<file path="src/rtl/coherence_memory_control.sv">
// Memory controller below two CPUs' icaches/dcaches: arbitrates RAM access and runs the
// snoop-based MSI transaction (snoop, cache-to-cache supply or RAM fill) for data misses.
module coherence_memory_control #(
  parameter int unsigned CPUS     = 2,
  parameter int unsigned BLKWORDS = 2
) (
  input  logic        CLK,
  input  logic        nRST,
  input  logic        iREN        [CPUS],
  input  logic [31:0] iaddr       [CPUS],
  output logic        iwait       [CPUS],
  output logic [31:0] iload       [CPUS],
  input  logic        dREN        [CPUS],
  input  logic        dWEN        [CPUS],
  input  logic [31:0] daddr       [CPUS],
  input  logic [31:0] dstore      [CPUS],
  output logic        dwait       [CPUS],
  output logic [31:0] dload       [CPUS],
  input  logic        cctrans     [CPUS],
  input  logic        ccwrite     [CPUS],
  output logic        ccwait      [CPUS],
  output logic        ccinv       [CPUS],
  output logic [31:0] ccsnoopaddr [CPUS],
  output logic        ramREN,
  output logic        ramWEN,
  output logic [31:0] ramaddr,
  output logic [31:0] ramstore,
  input  logic [31:0] ramload,
  input  logic [1:0]  ramstate
);

  if (CPUS != 2 || BLKWORDS != 2) begin : g_param_check
    $fatal(1, "coherence_memory_control supports only CPUS=2 and BLKWORDS=2");
  end

  typedef enum logic [3:0] {
    StIdle, StIfetch, StWb, StSnoop, StSupply1, StSupply2, StFill1, StFill2, StErr
  } state_e;

  localparam logic [1:0] RamAccess = 2'd2;
  localparam logic [1:0] RamError  = 2'd3;

  state_e          state_q;
  logic            cpu_q, rr_q, ilast_q, ccw_q, hit_q;
  logic [31:0]     addr_q;
  logic [CPUS-1:0] dreq, ireq;
  logic            dsel, isel, oth, ram_ok, ram_err;
  logic [31:0]     ram_a;

  assign oth     = ~cpu_q;
  assign ram_ok  = (ramstate == RamAccess);
  assign ram_err = (ramstate == RamError);

  always_comb begin
    for (int i = 0; i < CPUS; i++) begin
      dreq[i] = dREN[i] | dWEN[i];
      ireq[i] = iREN[i];
    end
    dsel = dreq[rr_q] ? rr_q : ~rr_q;
    isel = (&ireq) ? ~ilast_q : ireq[1];
  end

  always_ff @(posedge CLK or negedge nRST) begin
    if (!nRST) begin
      state_q <= StIdle;
      cpu_q   <= 1'b0;
      rr_q    <= 1'b0;
      ilast_q <= 1'b1;
      ccw_q   <= 1'b0;
      hit_q   <= 1'b0;
      addr_q  <= '0;
    end else begin
      case (state_q)
        StIdle: begin
          if (|dreq) begin
            cpu_q <= dsel;
            if (dWEN[dsel] && !cctrans[dsel]) begin
              state_q <= StWb;
            end else begin
              state_q <= StSnoop;
              addr_q  <= daddr[dsel] & ~32'h4;
              ccw_q   <= ccwrite[dsel];
            end
          end else if (|ireq) begin
            cpu_q   <= isel;
            ilast_q <= isel;
            state_q <= StIfetch;
          end
        end
        StIfetch: begin
          if (ram_err) state_q <= StErr;
          else if (ram_ok) state_q <= StIdle;
        end
        StWb, StSupply2, StFill2: begin
          if (ram_err) begin
            state_q <= StErr;
          end else if (ram_ok) begin
            state_q <= StIdle;
            rr_q    <= oth;
          end
        end
        StSnoop: begin
          hit_q   <= cctrans[oth];
          state_q <= (cctrans[oth] && ccwrite[oth]) ? StSupply1 : StFill1;
        end
        StSupply1: begin
          if (ram_err) state_q <= StErr;
          else if (ram_ok) state_q <= StSupply2;
        end
        StFill1: begin
          if (ram_err) state_q <= StErr;
          else if (ram_ok) state_q <= StFill2;
        end
        StErr:   state_q <= StErr;
        default: state_q <= StIdle;
      endcase
    end
  end

  always_comb begin
    for (int i = 0; i < CPUS; i++) begin
      iwait[i]       = 1'b1;
      iload[i]       = '0;
      dwait[i]       = 1'b1;
      dload[i]       = '0;
      ccwait[i]      = 1'b0;
      ccinv[i]       = 1'b0;
      ccsnoopaddr[i] = '0;
    end
    ramREN   = 1'b0;
    ramWEN   = 1'b0;
    ramstore = '0;
    ram_a    = '0;
    case (state_q)
      StIfetch: begin
        ramREN        = 1'b1;
        ram_a         = iaddr[cpu_q];
        iwait[cpu_q]  = ~ram_ok;
        iload[cpu_q]  = ramload;
      end
      StWb: begin
        ramWEN       = 1'b1;
        ram_a        = daddr[cpu_q];
        ramstore     = dstore[cpu_q];
        dwait[cpu_q] = ~ram_ok;
      end
      StSnoop: begin
        ccwait[oth]      = 1'b1;
        ccsnoopaddr[oth] = addr_q;
      end
      // Dirty block in the other cache: forward it and write it back in the same beat.
      StSupply1, StSupply2: begin
        ccwait[oth]      = 1'b1;
        ccsnoopaddr[oth] = addr_q;
        ccinv[oth]       = (state_q == StSupply2) && ccw_q;
        ramWEN           = 1'b1;
        ram_a            = (state_q == StSupply2) ? (addr_q | 32'h4) : addr_q;
        ramstore         = dstore[oth];
        dload[cpu_q]     = dstore[oth];
        dwait[cpu_q]     = ~ram_ok;
      end
      StFill1, StFill2: begin
        ccinv[oth]   = (state_q == StFill1) && ccw_q && hit_q;
        ramREN       = 1'b1;
        ram_a        = (state_q == StFill2) ? (addr_q | 32'h4) : addr_q;
        dload[cpu_q] = ramload;
        dwait[cpu_q] = ~ram_ok;
      end
      default: ;
    endcase
    ramaddr = ram_a & 32'hFFFF_FFFC;
  end

endmodule

</file>
<file path="config.mk">
export PLATFORM = asap7
export DESIGN_NAME = coherence_memory_control
export DESIGN_NICKNAME = d
export VERILOG_FILES = /design/src/rtl/coherence_memory_control.sv
export SDC_FILE = /design/constraint.sdc
export NUM_CORES = 1
export LEC_CHECK = 0
export BUFFER_PORTS_ARGS = -buffer_cell BUFx4_ASAP7_75t_R
export CAP_MARGIN = 20
export CORE_MARGIN = 1.5
export CORE_UTILIZATION = 41
export CORNER = BC
export DETAILED_ROUTE_END_ITERATION = 7
export GPL_ROUTABILITY_DRIVEN = 1
export PLACE_DENSITY = 0.78
export SLEW_MARGIN = 5
export SYNTH_ARGS = -nofsm -noshare
export SYNTH_HDL_FRONTEND = slang
export SYNTH_SLANG_ARGS = --single-unit
</file>
<file path="constraint.sdc">
# times in ps, capacitances in fF
create_clock -name CLK -period 180 [get_ports CLK]
set_input_delay 36 -clock CLK [delete_from_list [all_inputs] [get_ports CLK]]
set_output_delay 36 -clock CLK [all_outputs]
set_load 2 [all_outputs]
</file>
After elaboration in Yosys (flattened, before gate mapping)
Cells that the tools add are included.
Storage, ports and cells
  output and inout port bits: 266
  register bits: 40
  word-level logic and storage cells: 140
  bits of input ports: 238
Operators by class
  equal/unequal tests: 14
  order comparisons: 6
  reduce and logical (&&, ||, !) cells: 26
  muxes and demuxes: 68
  bitwise logic cells: 19
Operators with widths (count)
  $mux 32: 17
  $and 64x64->64: 3
  $mux 64: 2
  $pmux 32 s4: 1
  $pmux 64 s2: 1
  $demux 32 s1: 2
  $pmux 32 s2: 1
  $mux 4: 8
  $mux 1: 26
  $pmux 4 s6: 1
  $eq 4x3->1 const B: 4
  $reduce_or 3->1: 4
  $ne 3x3->1 const B: 3
  $reduce_and 3->1: 3
  $eq 4x2->1 const B: 2
  $mux 2: 4
  $reduce_or 2->1: 4
  $logic_and 1x1->1: 7
  $not 1->1: 7
  $ge 2x2->1 const B: 3
  $mux 3: 2
  $not 1->2: 3
  $reduce_or 5->1: 1
  $and 2x2->2: 2
  17 further kinds: 22

Longest topological paths before layout
Gate-level depths: netlist of the first run.
  depth after elaboration: 13
  mapped depth: 7
  depth with buffers taken out: 4

Least setup slack after synthesis of the first run
OpenSTA, ideal clock, no wires.
  path kind: register -> output
  start point: register state_q[2]
  end point: output ramstore[25]
  slack: -29.0 ps
  data arrival time: 173.0 ps
  stages on the path, launching flop included: 7
  required time: 144.0 ps
  path buffers: 2
  cell sequence: DFFASRHQNx1 -> INVx2 -> AND2x2 -> BUFx3 -> BUFx2 -> AO32x1 -> OA21x2
Between the ends
  longest elaborated chain between the ends: 3
  elaborated cells on any way between the ends: 5
  classes of those cells: 3 x eq/ne; 1 x mux; 1 x reduce/logical
RTL lines
  from (decl): RTL line 43  | state_e state_q;
  from (signal assigned): RTL line 65  | state_q <= StIdle;
  from (signal assigned): RTL line 78  | state_q <= StWb;
  from (signal assigned): RTL line 80  | state_q <= StSnoop;
  $eq 4x3->1: RTL line 134  | case (state_q)
  $reduce_or 2->1: RTL line 134
  $pmux 32 s2 (*): RTL line 134
  to (decl): RTL line 27  | output logic [31:0] ramstore,
Every way passes the cells marked *; elsewhere a longest branch is shown, timed or not.

==> results.md, run 1 <==
* Post-Synthesis Cells at roughly 850
* Share of cells above drive strength 1 at 0.688
* Reg2reg start: state_q[3]
* Internal Pwr Total at 5410 µW
* DP Worst Slack at -38.6 ps
* Pwr dens at 51300 mW/mm²
* Total gr overflow at 0
* Min-delay worst type: input port to async pin
* Max clock buf depth at 2
* Yosys top cell area share at 0.162
* Total number of vias at 13300
* CP startpoint: state_q[1]
* CTS H-tree depth at 2
* IO Port Bufs at between 400 and 500
* Inst Count DP at 1457
* Tot Pwr at 9060 µW
* Tmin final at 270 ps
* Part of the power in registers at 0.074
* Drt total wl at 5.23 mm
* CTS tree: built
* Worst Max-Slew Pin Slew at 67.1 ps
* Clock skew at ~2.4 ps
* Core ar. at 224 µm²
* Mapped Area at 93.6 µm²
* Detail Route M4 WL at 979 µm
* Crit path capture type: output port
* Residual DRC at 0
* Final #Nets at 1681
* Yosys warnings at 1
* Vias/cell at roughly 8.6
* R2R Path End: addr_q[27]
* Initial Util at 0.418
* Peak supply drop at roughly 17000 µV
* Wl on M2 at 1.51 mm
* Pin count of the biggest net entering global routing at between 40 and 50
* M3 WL at 2.24 mm
* Routed len/inst at 3.37 µm
* Global Route Usage Sum at 0.169
* Yosys top cell by area: DFFASRHQNx1
* Routability cong. at roughly 0.64
* Reg2Reg Setup Slack at -41 ps
* Chip Height at 18.1 µm
* RSZ-0062 raised after global routing: yes
* WS Path Type: flip-flop to output port
* Number of synthesized register bits at 40
* Final slew viol count at 0
* Worst Path Max Fanout at 5
* P_leak at 0.136 µW
* Sw Ratio at 0.403
* Setup TNS at -22490 ps
* Worst-path clk slew at 20 ps
* Worst-Skew Late Latency at around 43 ps
* Share of total power in the clock network at 0.026
* Final Setup Violations at between 200 and 300
* Most common cell after layout, fill and taps aside: BUFx4
* Most frequent cells in the layout: BUFx4 (312), BUFx6f (177), BUFx4f (108), AND2x2 (107), OA21x2 (98)
* Worst Setup Start Kind: flip-flop
* # rows at 55
* MaxCap Viol Count at 0
* Post-synth ARST share at 1.00
* Fillers at 1043
* Post-DP HPWL at 3.70 mm
* Iter 0 DRT Violations at 430
* Die width at 18.1 µm
* Largest cells by area after synthesis: DFFASRHQNx1 (16%), AO32x1 (12%), AND2x2 (12%)
* Final Worst Setup Slack at -89.6 ps
* Post-Layout Cell Count at 1554
* # diodes at 0
* Clk root buf: BUFx4
* Die ar. at 328 µm²
* Max Fclk at 3710 MHz
* Period Utilization, post-route at 1.50
* Total CTS buffers at 5
* Antenna-violating nets left at 0
* Average size of a mapped cell at 0.111 µm²
* WP data required at 144 ps
* CP arrival at 234 ps
* Prevailing post-synth register cell: DFFASRHQNx1
* Failing checks: negative setup slack
* R2r worst-path depth at 9
* TritonRoute pass-1 iters at 5
* Psw at around 3600 µW
* Clk sinks at 40
* Final Hold Vio Count at 0
* Sequential fraction of the synthesis area at 0.162
* Number of global-route vias before repair at 11200
* Top-Level Pins at 504
* Combinational power share at 0.899
* Worst relative slew slack at 0.790
* Global-route wire length before repair at 6.92 mm
* CP endpoint: iload[59]
* Status: finished with violations
* Area grow syn2layout at 88.5%
* Cell variety after synth at 35
[power by group through the flow]
stage | clock [µW] | sequential [µW] | combinational, µW
global route | 249 | 680 | 8320
CTS | 239 | 672 | 7160
finish | 239 | 674 | 8140
floorplan | 0 | 685 | 4390
global placement | 0 | 696 | 6380
detailed placement | 0 | 698 | 6390
[flip-flops by register name, indices dropped and copies added, names as in the netlist]
signal	count
state_q	4
addr_q	31
ccw_q	1
cpu_q	1
hit_q	1
rr_q	1
ilast_q	1
[cell usage after synthesis, types with 6 or more instances]
cell type / n
AND3x1: 105
AND2x2: 126
INVx1: 42
BUFx2: 98
OA211x2: 8
DFFASRHQNx1: 40
AO21x1: 65
AO222x2: 30
OR5x1: 32
AO32x1: 96
OR3x1: 6
OA21x2: 98
BUFx3: 19
AO221x1: 33
[repair_timing]
item / CTS / global route
cloned: 20 / 26
endpoints found under the hold margin: 2 / 0
pin swaps: 50 / 100
hold buffers: 1 / 0
endpoints found under the setup margin: 299 / 299
resized for setup: 208 / 251
setup buffers: 12 / 32
[worst min-delay path by stage]
stage / from / to / slack (ps) / cells after the start
after global routing: nRST / addr_q[19] / 7 / 2
after detailed placement: hit_q / hit_q / 41 / 1
final: nRST / addr_q[17] / 7 / 2
after global placement: hit_q / hit_q / 39 / 1
after floorplan: nRST / ilast_q / 10 / 0
after CTS: nRST / addr_q[17] / 8 / 2
[critical path: stages (launching register included)]
cell and delay (ps):
DFFASRHQNx1 52, BUFx3 18, AND4x2 35, BUFx6f 20
BUFx3 16, BUFx12f 13, AND3x1 20, BUFx4f 14
[layout make-up]
class | count | area (µm²) | share of cell area
Clock buffer | 7 | 0.860 | 0.00488
Tap cell | 110 | 3.21 | 0.0182
Inverter | 45 | 2.07 | 0.0117
Clock inverter | 1 | 0.0729 | 0.000413
Multi-Input combinational cell | 640 | 72.7 | 0.412
Timing Repair Buffer | 667 | 80.4 | 0.456
Tie cell | 44 | 1.92 | 0.0109
Sequential cell | 40 | 15.2 | 0.0860
[cells by family after synthesis]
| group | share of synthesized area |
|---|---|
| flip-flops | 0.162 |
| AND/OR/NAND/NOR | 0.292 |
| AO/OA/AOI/OAI | 0.419 |
| other | 0.000935 |
| XOR/XNOR | 0.00171 |
| buffers and inverters | 0.123 |
[metrics by stage]
| stage | hold WS (ps) | area (µm²) | util |
|---|---|---|---|
| global route | 6.62 | 176 | 0.789 |
| CTS | 8.49 | 164 | 0.733 |
| finish | 7.16 | 176 | 0.789 |
| detailed placement | 41.0 | 154 | 0.687 |
| global placement | 39.2 | 154 | 0.687 |
| floorplan | 10.2 | 103 | - |
[routing by layer]
| metal | track usage | part of all wire | up-vias |
|---|---|---|---|
| M7 | 0 | 0 | - |
| M6 | 0 | 0.00038 | 0 |
| M5 | 0.0920 | 0.096 | 8 |
| M4 | 0.0895 | 0.19 | 422 |
| M3 | 0.298 | 0.43 | 1738 |
| M2 | 0.362 | 0.29 | 6713 |
| M1 | - | - | 4453 |
Note: power is estimated with default switching activity, not from simulation.
==> run 2: changes to the inputs <==
--- a/config.mk
+++ b/config.mk
@@ -12,7 +12,7 @@
 export CORNER = BC
 export DETAILED_ROUTE_END_ITERATION = 7
 export GPL_ROUTABILITY_DRIVEN = 1
-export PLACE_DENSITY = 0.78
+export PLACE_DENSITY_LB_ADDON = 0.15
 export SLEW_MARGIN = 5
 export SYNTH_ARGS = -nofsm -noshare
 export SYNTH_HDL_FRONTEND = slang
==> run 2 against run 1 <==
Against the previous run:
- the flow still finishes with violations (negative setup slack)
- worst setup slack got worse by 0.31 ps
- die area did not move
- worst hold slack got worse by 0.41 ps
- clock power fell by 5%
==> results.md, run 2 (same netlist as run 1, synthesis figures left out) <==
* Status: finished with violations
* Failing checks: negative setup slack
* Global Route Usage Sum at 0.157
* Fillers at 1001
* # diodes at 0
* Crit path capture type: output port
* Vias/cell at ~8.5
* CP arrival at 234 ps
* Worst Setup Start Kind: flip-flop
* Inst Count DP at 1462
* Largest register FFs at 31
* Worst Max-Slew Pin Slew at roughly 120 ps
* TritonRoute pass-1 iters at 4
* Share of cells above drive strength 1 at 0.687
* Global-route wire length before repair at ~6.6 mm
* Tot Pwr at 9180 µW
* Top-Level Pins at 504
* Cells along the critical path: BUFx3 -> AND4x2 -> BUFx3 -> BUFx12f -> AND3x4 -> BUFx4
* Setup TNS at -22062 ps
* IO Port Bufs at 495
* Pin count of the biggest net entering global routing at 41
* Initial Util at 0.418
* Total CTS buffers at 5
* Largest Register: addr_q
* Post-Layout Cell Count at 1539
* Iter 0 DRT Violations at 400
* CP peak stage delay at 49 ps
* Peak supply drop at 16200 µV
* Max clock buf depth at 2
* Period Utilization, post-route at 1.50
* Util after Layout at 0.798
* M3 WL at about 2.2 mm
* WS Path Type: flip-flop to output port
* Min-delay worst type: input port to async pin
* Wl on M2 at between 1 and 1.5 mm
* CTS tree: built
* Routability cong. at 0.621
* Chip Height at 18.1 µm
* Clock skew at 2.76 ps
* Residual DRC at 0
* CTS H-tree depth at 2
* Routed len/inst at roughly 3.3 µm
* Worst relative slew slack at 0.615
* Most frequent cells in the layout: BUFx4 (306), BUFx6f (183), OA21x2 (98), AO32x1 (96), BUFx4f (90)
* Final slew viol count at 0
* Total gr overflow at 0
* MaxCap Viol Count at 0
* Clk sinks at 40
* Top flop regs: addr_q: 31 flops, state_q: 4 flops
* Post-DP HPWL at 3.64 mm
* Worst-path clk slew at 21 ps
* # rows at 55
* Antenna-violating nets left at 0
* Number of global-route vias before repair at 11000
* Drt total wl at 5.04 mm
* P_leak at between 0.1 and 0.15 µW
* Core ar. at 224 µm²
* Final Setup Violations at 301
* Die ar. at around 330 µm²
* Worst Path Max Fanout at 10
* Die width at 18.1 µm
* Max Fclk at 3710 MHz
* Cell at the slowest stage of the critical path: DFFASRHQNx1
* Detail Route M4 WL at 945 µm
* RSZ-0062 raised after global routing: yes
* Final Worst Setup Slack at -89.9 ps
* Pwr dens at 51400 mW/mm²
* Most common cell after layout, fill and taps aside: BUFx4
* Worst-Skew Late Latency at 43 ps
* Final Hold Vio Count at 0
* Final #Nets at 1666
* Area grow syn2layout at 90.8%
* DP Worst Slack at -40.3 ps
* Tmin final at 270 ps
* WP data required at between 100 and 150 ps
* Clk root buf: BUFx4
* CP dominant cell by count: BUFx3
* Total number of vias at 13100
run 2: per-stage QoR:
stage,hold slack (ps),instance area [µm²]
2_1_floorplan,10.2,103
3_3_place_gp,40.1,155
3_5_place_dp,41.0,155
4_1_cts,11.4,163
5_1_grt,8.48,179
6_report,6.74,179
run 2: worst max-delay path, delay by kind of cell (launching register included):
kind	cells	cell delay, ps
buffers and inverters	4	72
AND/OR/NAND/NOR	2	64
flip-flops	1	49
run 2: where the power goes:
part / internal, µW / switching, µW / leakage, µW / total (µW)
Clock: 98.7 / 128 / 0.000663 / 227
Sequential: 608 / 68.1 / 0.00485 / 676
Combinational: 4790 / 3490 / 0.134 / 8280
Total: 5500 / 3690 / 0.139 / 9180
run 2: area by class of cell:
cell class                 instances  area (µm²)  share of cell area
tie                               44        1.92              0.0108
clock inverter                     2       0.175            0.000980
tap                              110        3.21              0.0180
inverter                          45        2.13              0.0119
timing repair buffer             653        80.6               0.452
multi-input combinational        639        74.6               0.418
clock buffer                       6       0.685             0.00384
sequential                        40        15.2              0.0849
run 2: layer usage:
layer  GRT usage  up-vias  share of wire
M6             0        0        0.00079
M4        0.0957      373           0.19
M1             -     4420              -
M7             0        -              0
M5        0.0737        8          0.084
M2         0.330     6636           0.29
M3         0.281     1635           0.44
run 2: what timing repair did:
item / 4_1_cts / 5_1_grt
cloned: 6 / 30
endpoints found under the hold margin: 1 / 0
resized for setup: 177 / 318
endpoints found under the setup margin: 299 / 300
setup buffers: 13 / 22
pin swaps: 17 / 107
hold buffers: 1 / 0
run 2: final timing paths:
check | cells past startpoint | endpoint | from | slack, ps
max in group asynchronous | 2 | addr_q[23] | nRST | 133
worst min-delay path | 2 | addr_q[0] | nRST | 7
min in group CLK | 3 | ilast_q | iREN[1] | 13
worst min register to register | 1 | hit_q | hit_q | 41
worst max register to register | 8 | state_q[0] | state_q[2] | -25
worst max-delay path | 6 | iload[38] | state_q[3] | -90
==> run 3: changes to the inputs <==
--- a/config.mk
+++ b/config.mk
@@ -8,7 +8,7 @@
 export BUFFER_PORTS_ARGS = -buffer_cell BUFx4_ASAP7_75t_R
 export CAP_MARGIN = 20
 export CORE_MARGIN = 1.5
-export CORE_UTILIZATION = 41
+export CORE_UTILIZATION = 40
 export CORNER = BC
 export DETAILED_ROUTE_END_ITERATION = 7
 export GPL_ROUTABILITY_DRIVEN = 1
==> constraint.sdc (replaced) <==
# times in ps, capacitances in fF
create_clock -name CLK -period 180 [get_ports CLK]
set_input_delay 9 -clock CLK [delete_from_list [all_inputs] [get_ports CLK]]
set_output_delay 9 -clock CLK [all_outputs]
set_load 2 [all_outputs]
==> run 3 against run 2 <==
Against the previous run:
- the flow still finishes with violations (negative setup slack)
- critical endpoint is now ramaddr[16]
- count of clock-buffer cells in the layout rose by 1
- critical path depth fell by 1
- clock power barely moved
==> results.md, run 3 (same netlist as run 1, synthesis figures left out) <==
* CP arrival at 233 ps
* Area of placed instances at roughly 150 µm²
* Share of cells above drive strength 1 at 0.652
* R2r worst-path depth at 6
* Routability cong. at 0.595
* Final slew viol count at 0
* Largest register FFs at 31
* Status: finished with violations
* WS Path Type: flip-flop to output port
* Final Worst Setup Slack at -61.8 ps
* TritonRoute pass-1 iters at 4
* Fillers at 1290
* Number of global-route vias before repair at 10700
* Register area at 15.2 µm²
* DP Worst Slack at -14.5 ps
* Final Setup Violations at approximately 300
* Worst relative slew slack at 0.520
* Worst-path clk slew at 18 ps
* Worst-Skew Late Latency at 44 ps
* Largest Register: addr_q
* CTS H-tree depth at 2
* Antenna-violating nets left at 0
* Global Route Usage Sum at 0.156
* Hold path startpoint: dREN[1]
* Clk root buf: BUFx4
* Pwr dens at 49300 mW/mm²
* Worst Max-Slew Pin Slew at 154 ps
* Util after Layout at 0.688
* Chip Height at 18.3 µm
* Clock skew at about 2.6 ps
* Die ar. at 335 µm²
* Crit path capture type: output port
* Max clock buf depth at 2
* Inst Count DP at 1447
* Min-delay worst type: input port to flip-flop
* Residual DRC at 0
* Final Hold Vio Count at 0
* # rows at 56
* CP startpoint: state_q[3]
* Clk sinks at 40
* Drt total wl at 4.67 mm
* Routed len/inst at a little over 3 µm
* Global-route wire length before repair at 6.66 mm
* Total gr overflow at 0
* Total number of vias at 12300
* Tmin final at 242 ps
* # diodes at 0
* Post-Layout Cell Count at between 1000 and 1500
* Multi-input logic area at roughly 68 µm²
* Period Utilization, post-route at 1.34
* Final #Nets at between 1500 and 2000
* Peak supply drop at 14300 µV
* Vias/cell at around 8.2
* Reg2Reg Setup Slack at -27 ps
* Most common cell after layout, fill and taps aside: BUFx4
* Initial Util at 0.405
* Post-route cell area at 159 µm²
* WP data required at 171 ps
* Core ar. at approximately 230 µm²
* Post-DP HPWL at 3.54 mm
* Worst Path Max Fanout at 19
* MaxCap Viol Count at 0
* Die width at about 18 µm
* Max Fclk at 4140 MHz
* Hold-critical path depth at 4
* P_leak at 0.115 µW
* WHS Endpoint: cpu_q
* Total CTS buffers at 5
* Area grow syn2layout at 69.9%
* Iter 0 DRT Violations at between 400 and 500
* Setup TNS at -15270 ps
* R2R Path End: addr_q[20]
* Reg2reg start: state_q[3]
* Failing checks: negative setup slack
* Top flop regs: addr_q: 31 flops, state_q: 4 flops
* Worst Setup Start Kind: flip-flop
* Most frequent cells in the layout: BUFx4 (460), AND2x2 (111), AND3x1 (103), OA21x2 (98), AO32x1 (96)
* CTS tree: built
* RSZ-0062 raised after global routing: yes
* IO Port Bufs at 495
* Pin count of the biggest net entering global routing at 49
* Top-Level Pins at just over 500
==> run 3: routing by layer <==
| metal | vias to the layer above | routed length, µm | track usage |
|---|---|---|---|
| M1 | 4331 | - | - |
| M2 | 6197 | 1440 | 0.327 |
| M3 | 1445 | 1990 | 0.278 |
| M4 | 341 | 790 | 0.0816 |
| M5 | 4 | 439 | 0.0850 |
| M6 | 0 | 0 | 0 |
| M7 | - | 0 | 0 |
==> run 3: layout make-up <==
cell class | count | share of cell area
timing repair buffer | 614 | 0.426
tap | 112 | 0.0205
clock buffer | 7 | 0.00514
multi-input combinational | 636 | 0.428
inverter | 45 | 0.0129
sequential | 40 | 0.0954
tie | 44 | 0.0121
==> run 3: how the worst max path moves through the flow <==
stage          cells after the start  slack, ps             end
2_1_floorplan                      6          2    ramstore[25]
6_report                           5        -62     ramaddr[16]
3_5_place_dp                       6        -14      addr_q[18]
4_1_cts                            7        -60  ccsnoopaddr[7]
5_1_grt                            7        -66       iload[25]
3_3_place_gp                       6        -13      addr_q[20]
==> run 3: worst max-delay path: stages, from the launching register on <==
cell and delay, ps:
DFFASRHQNx1 59, AND4x2 25, BUFx6f 18, BUFx6f 20, AO222x2 35, BUFx4 20
==> run 3: stage by stage <==
| stage | hold WS [ps] | total power (µW) |
|---|---|---|
| CTS | 0.290 | 7620 |
| global route | 0.600 | 8070 |
| finish | 1.83 | 7840 |
| global placement | 22.1 | 6880 |
| floorplan | -16.8 | 4740 |
| detailed placement | 22.6 | 6900 |
==> run 3: timing repair <==
action / 4_1_cts / 5_1_grt
setup buffers: 9 / 3
endpoints found under the setup margin: 300 / 299
resized for setup: 118 / 59
endpoints found under the hold margin: 43 / 0
hold buffers: 10 / 0
pin swaps: 15 / 9
cloned: 15 / 7
==> run 3: where the power goes <==
group,switching [µW],internal (µW)
Clock,116,111
Combinational,3020,3910
Sequential,74.2,609
Total,3210,4630
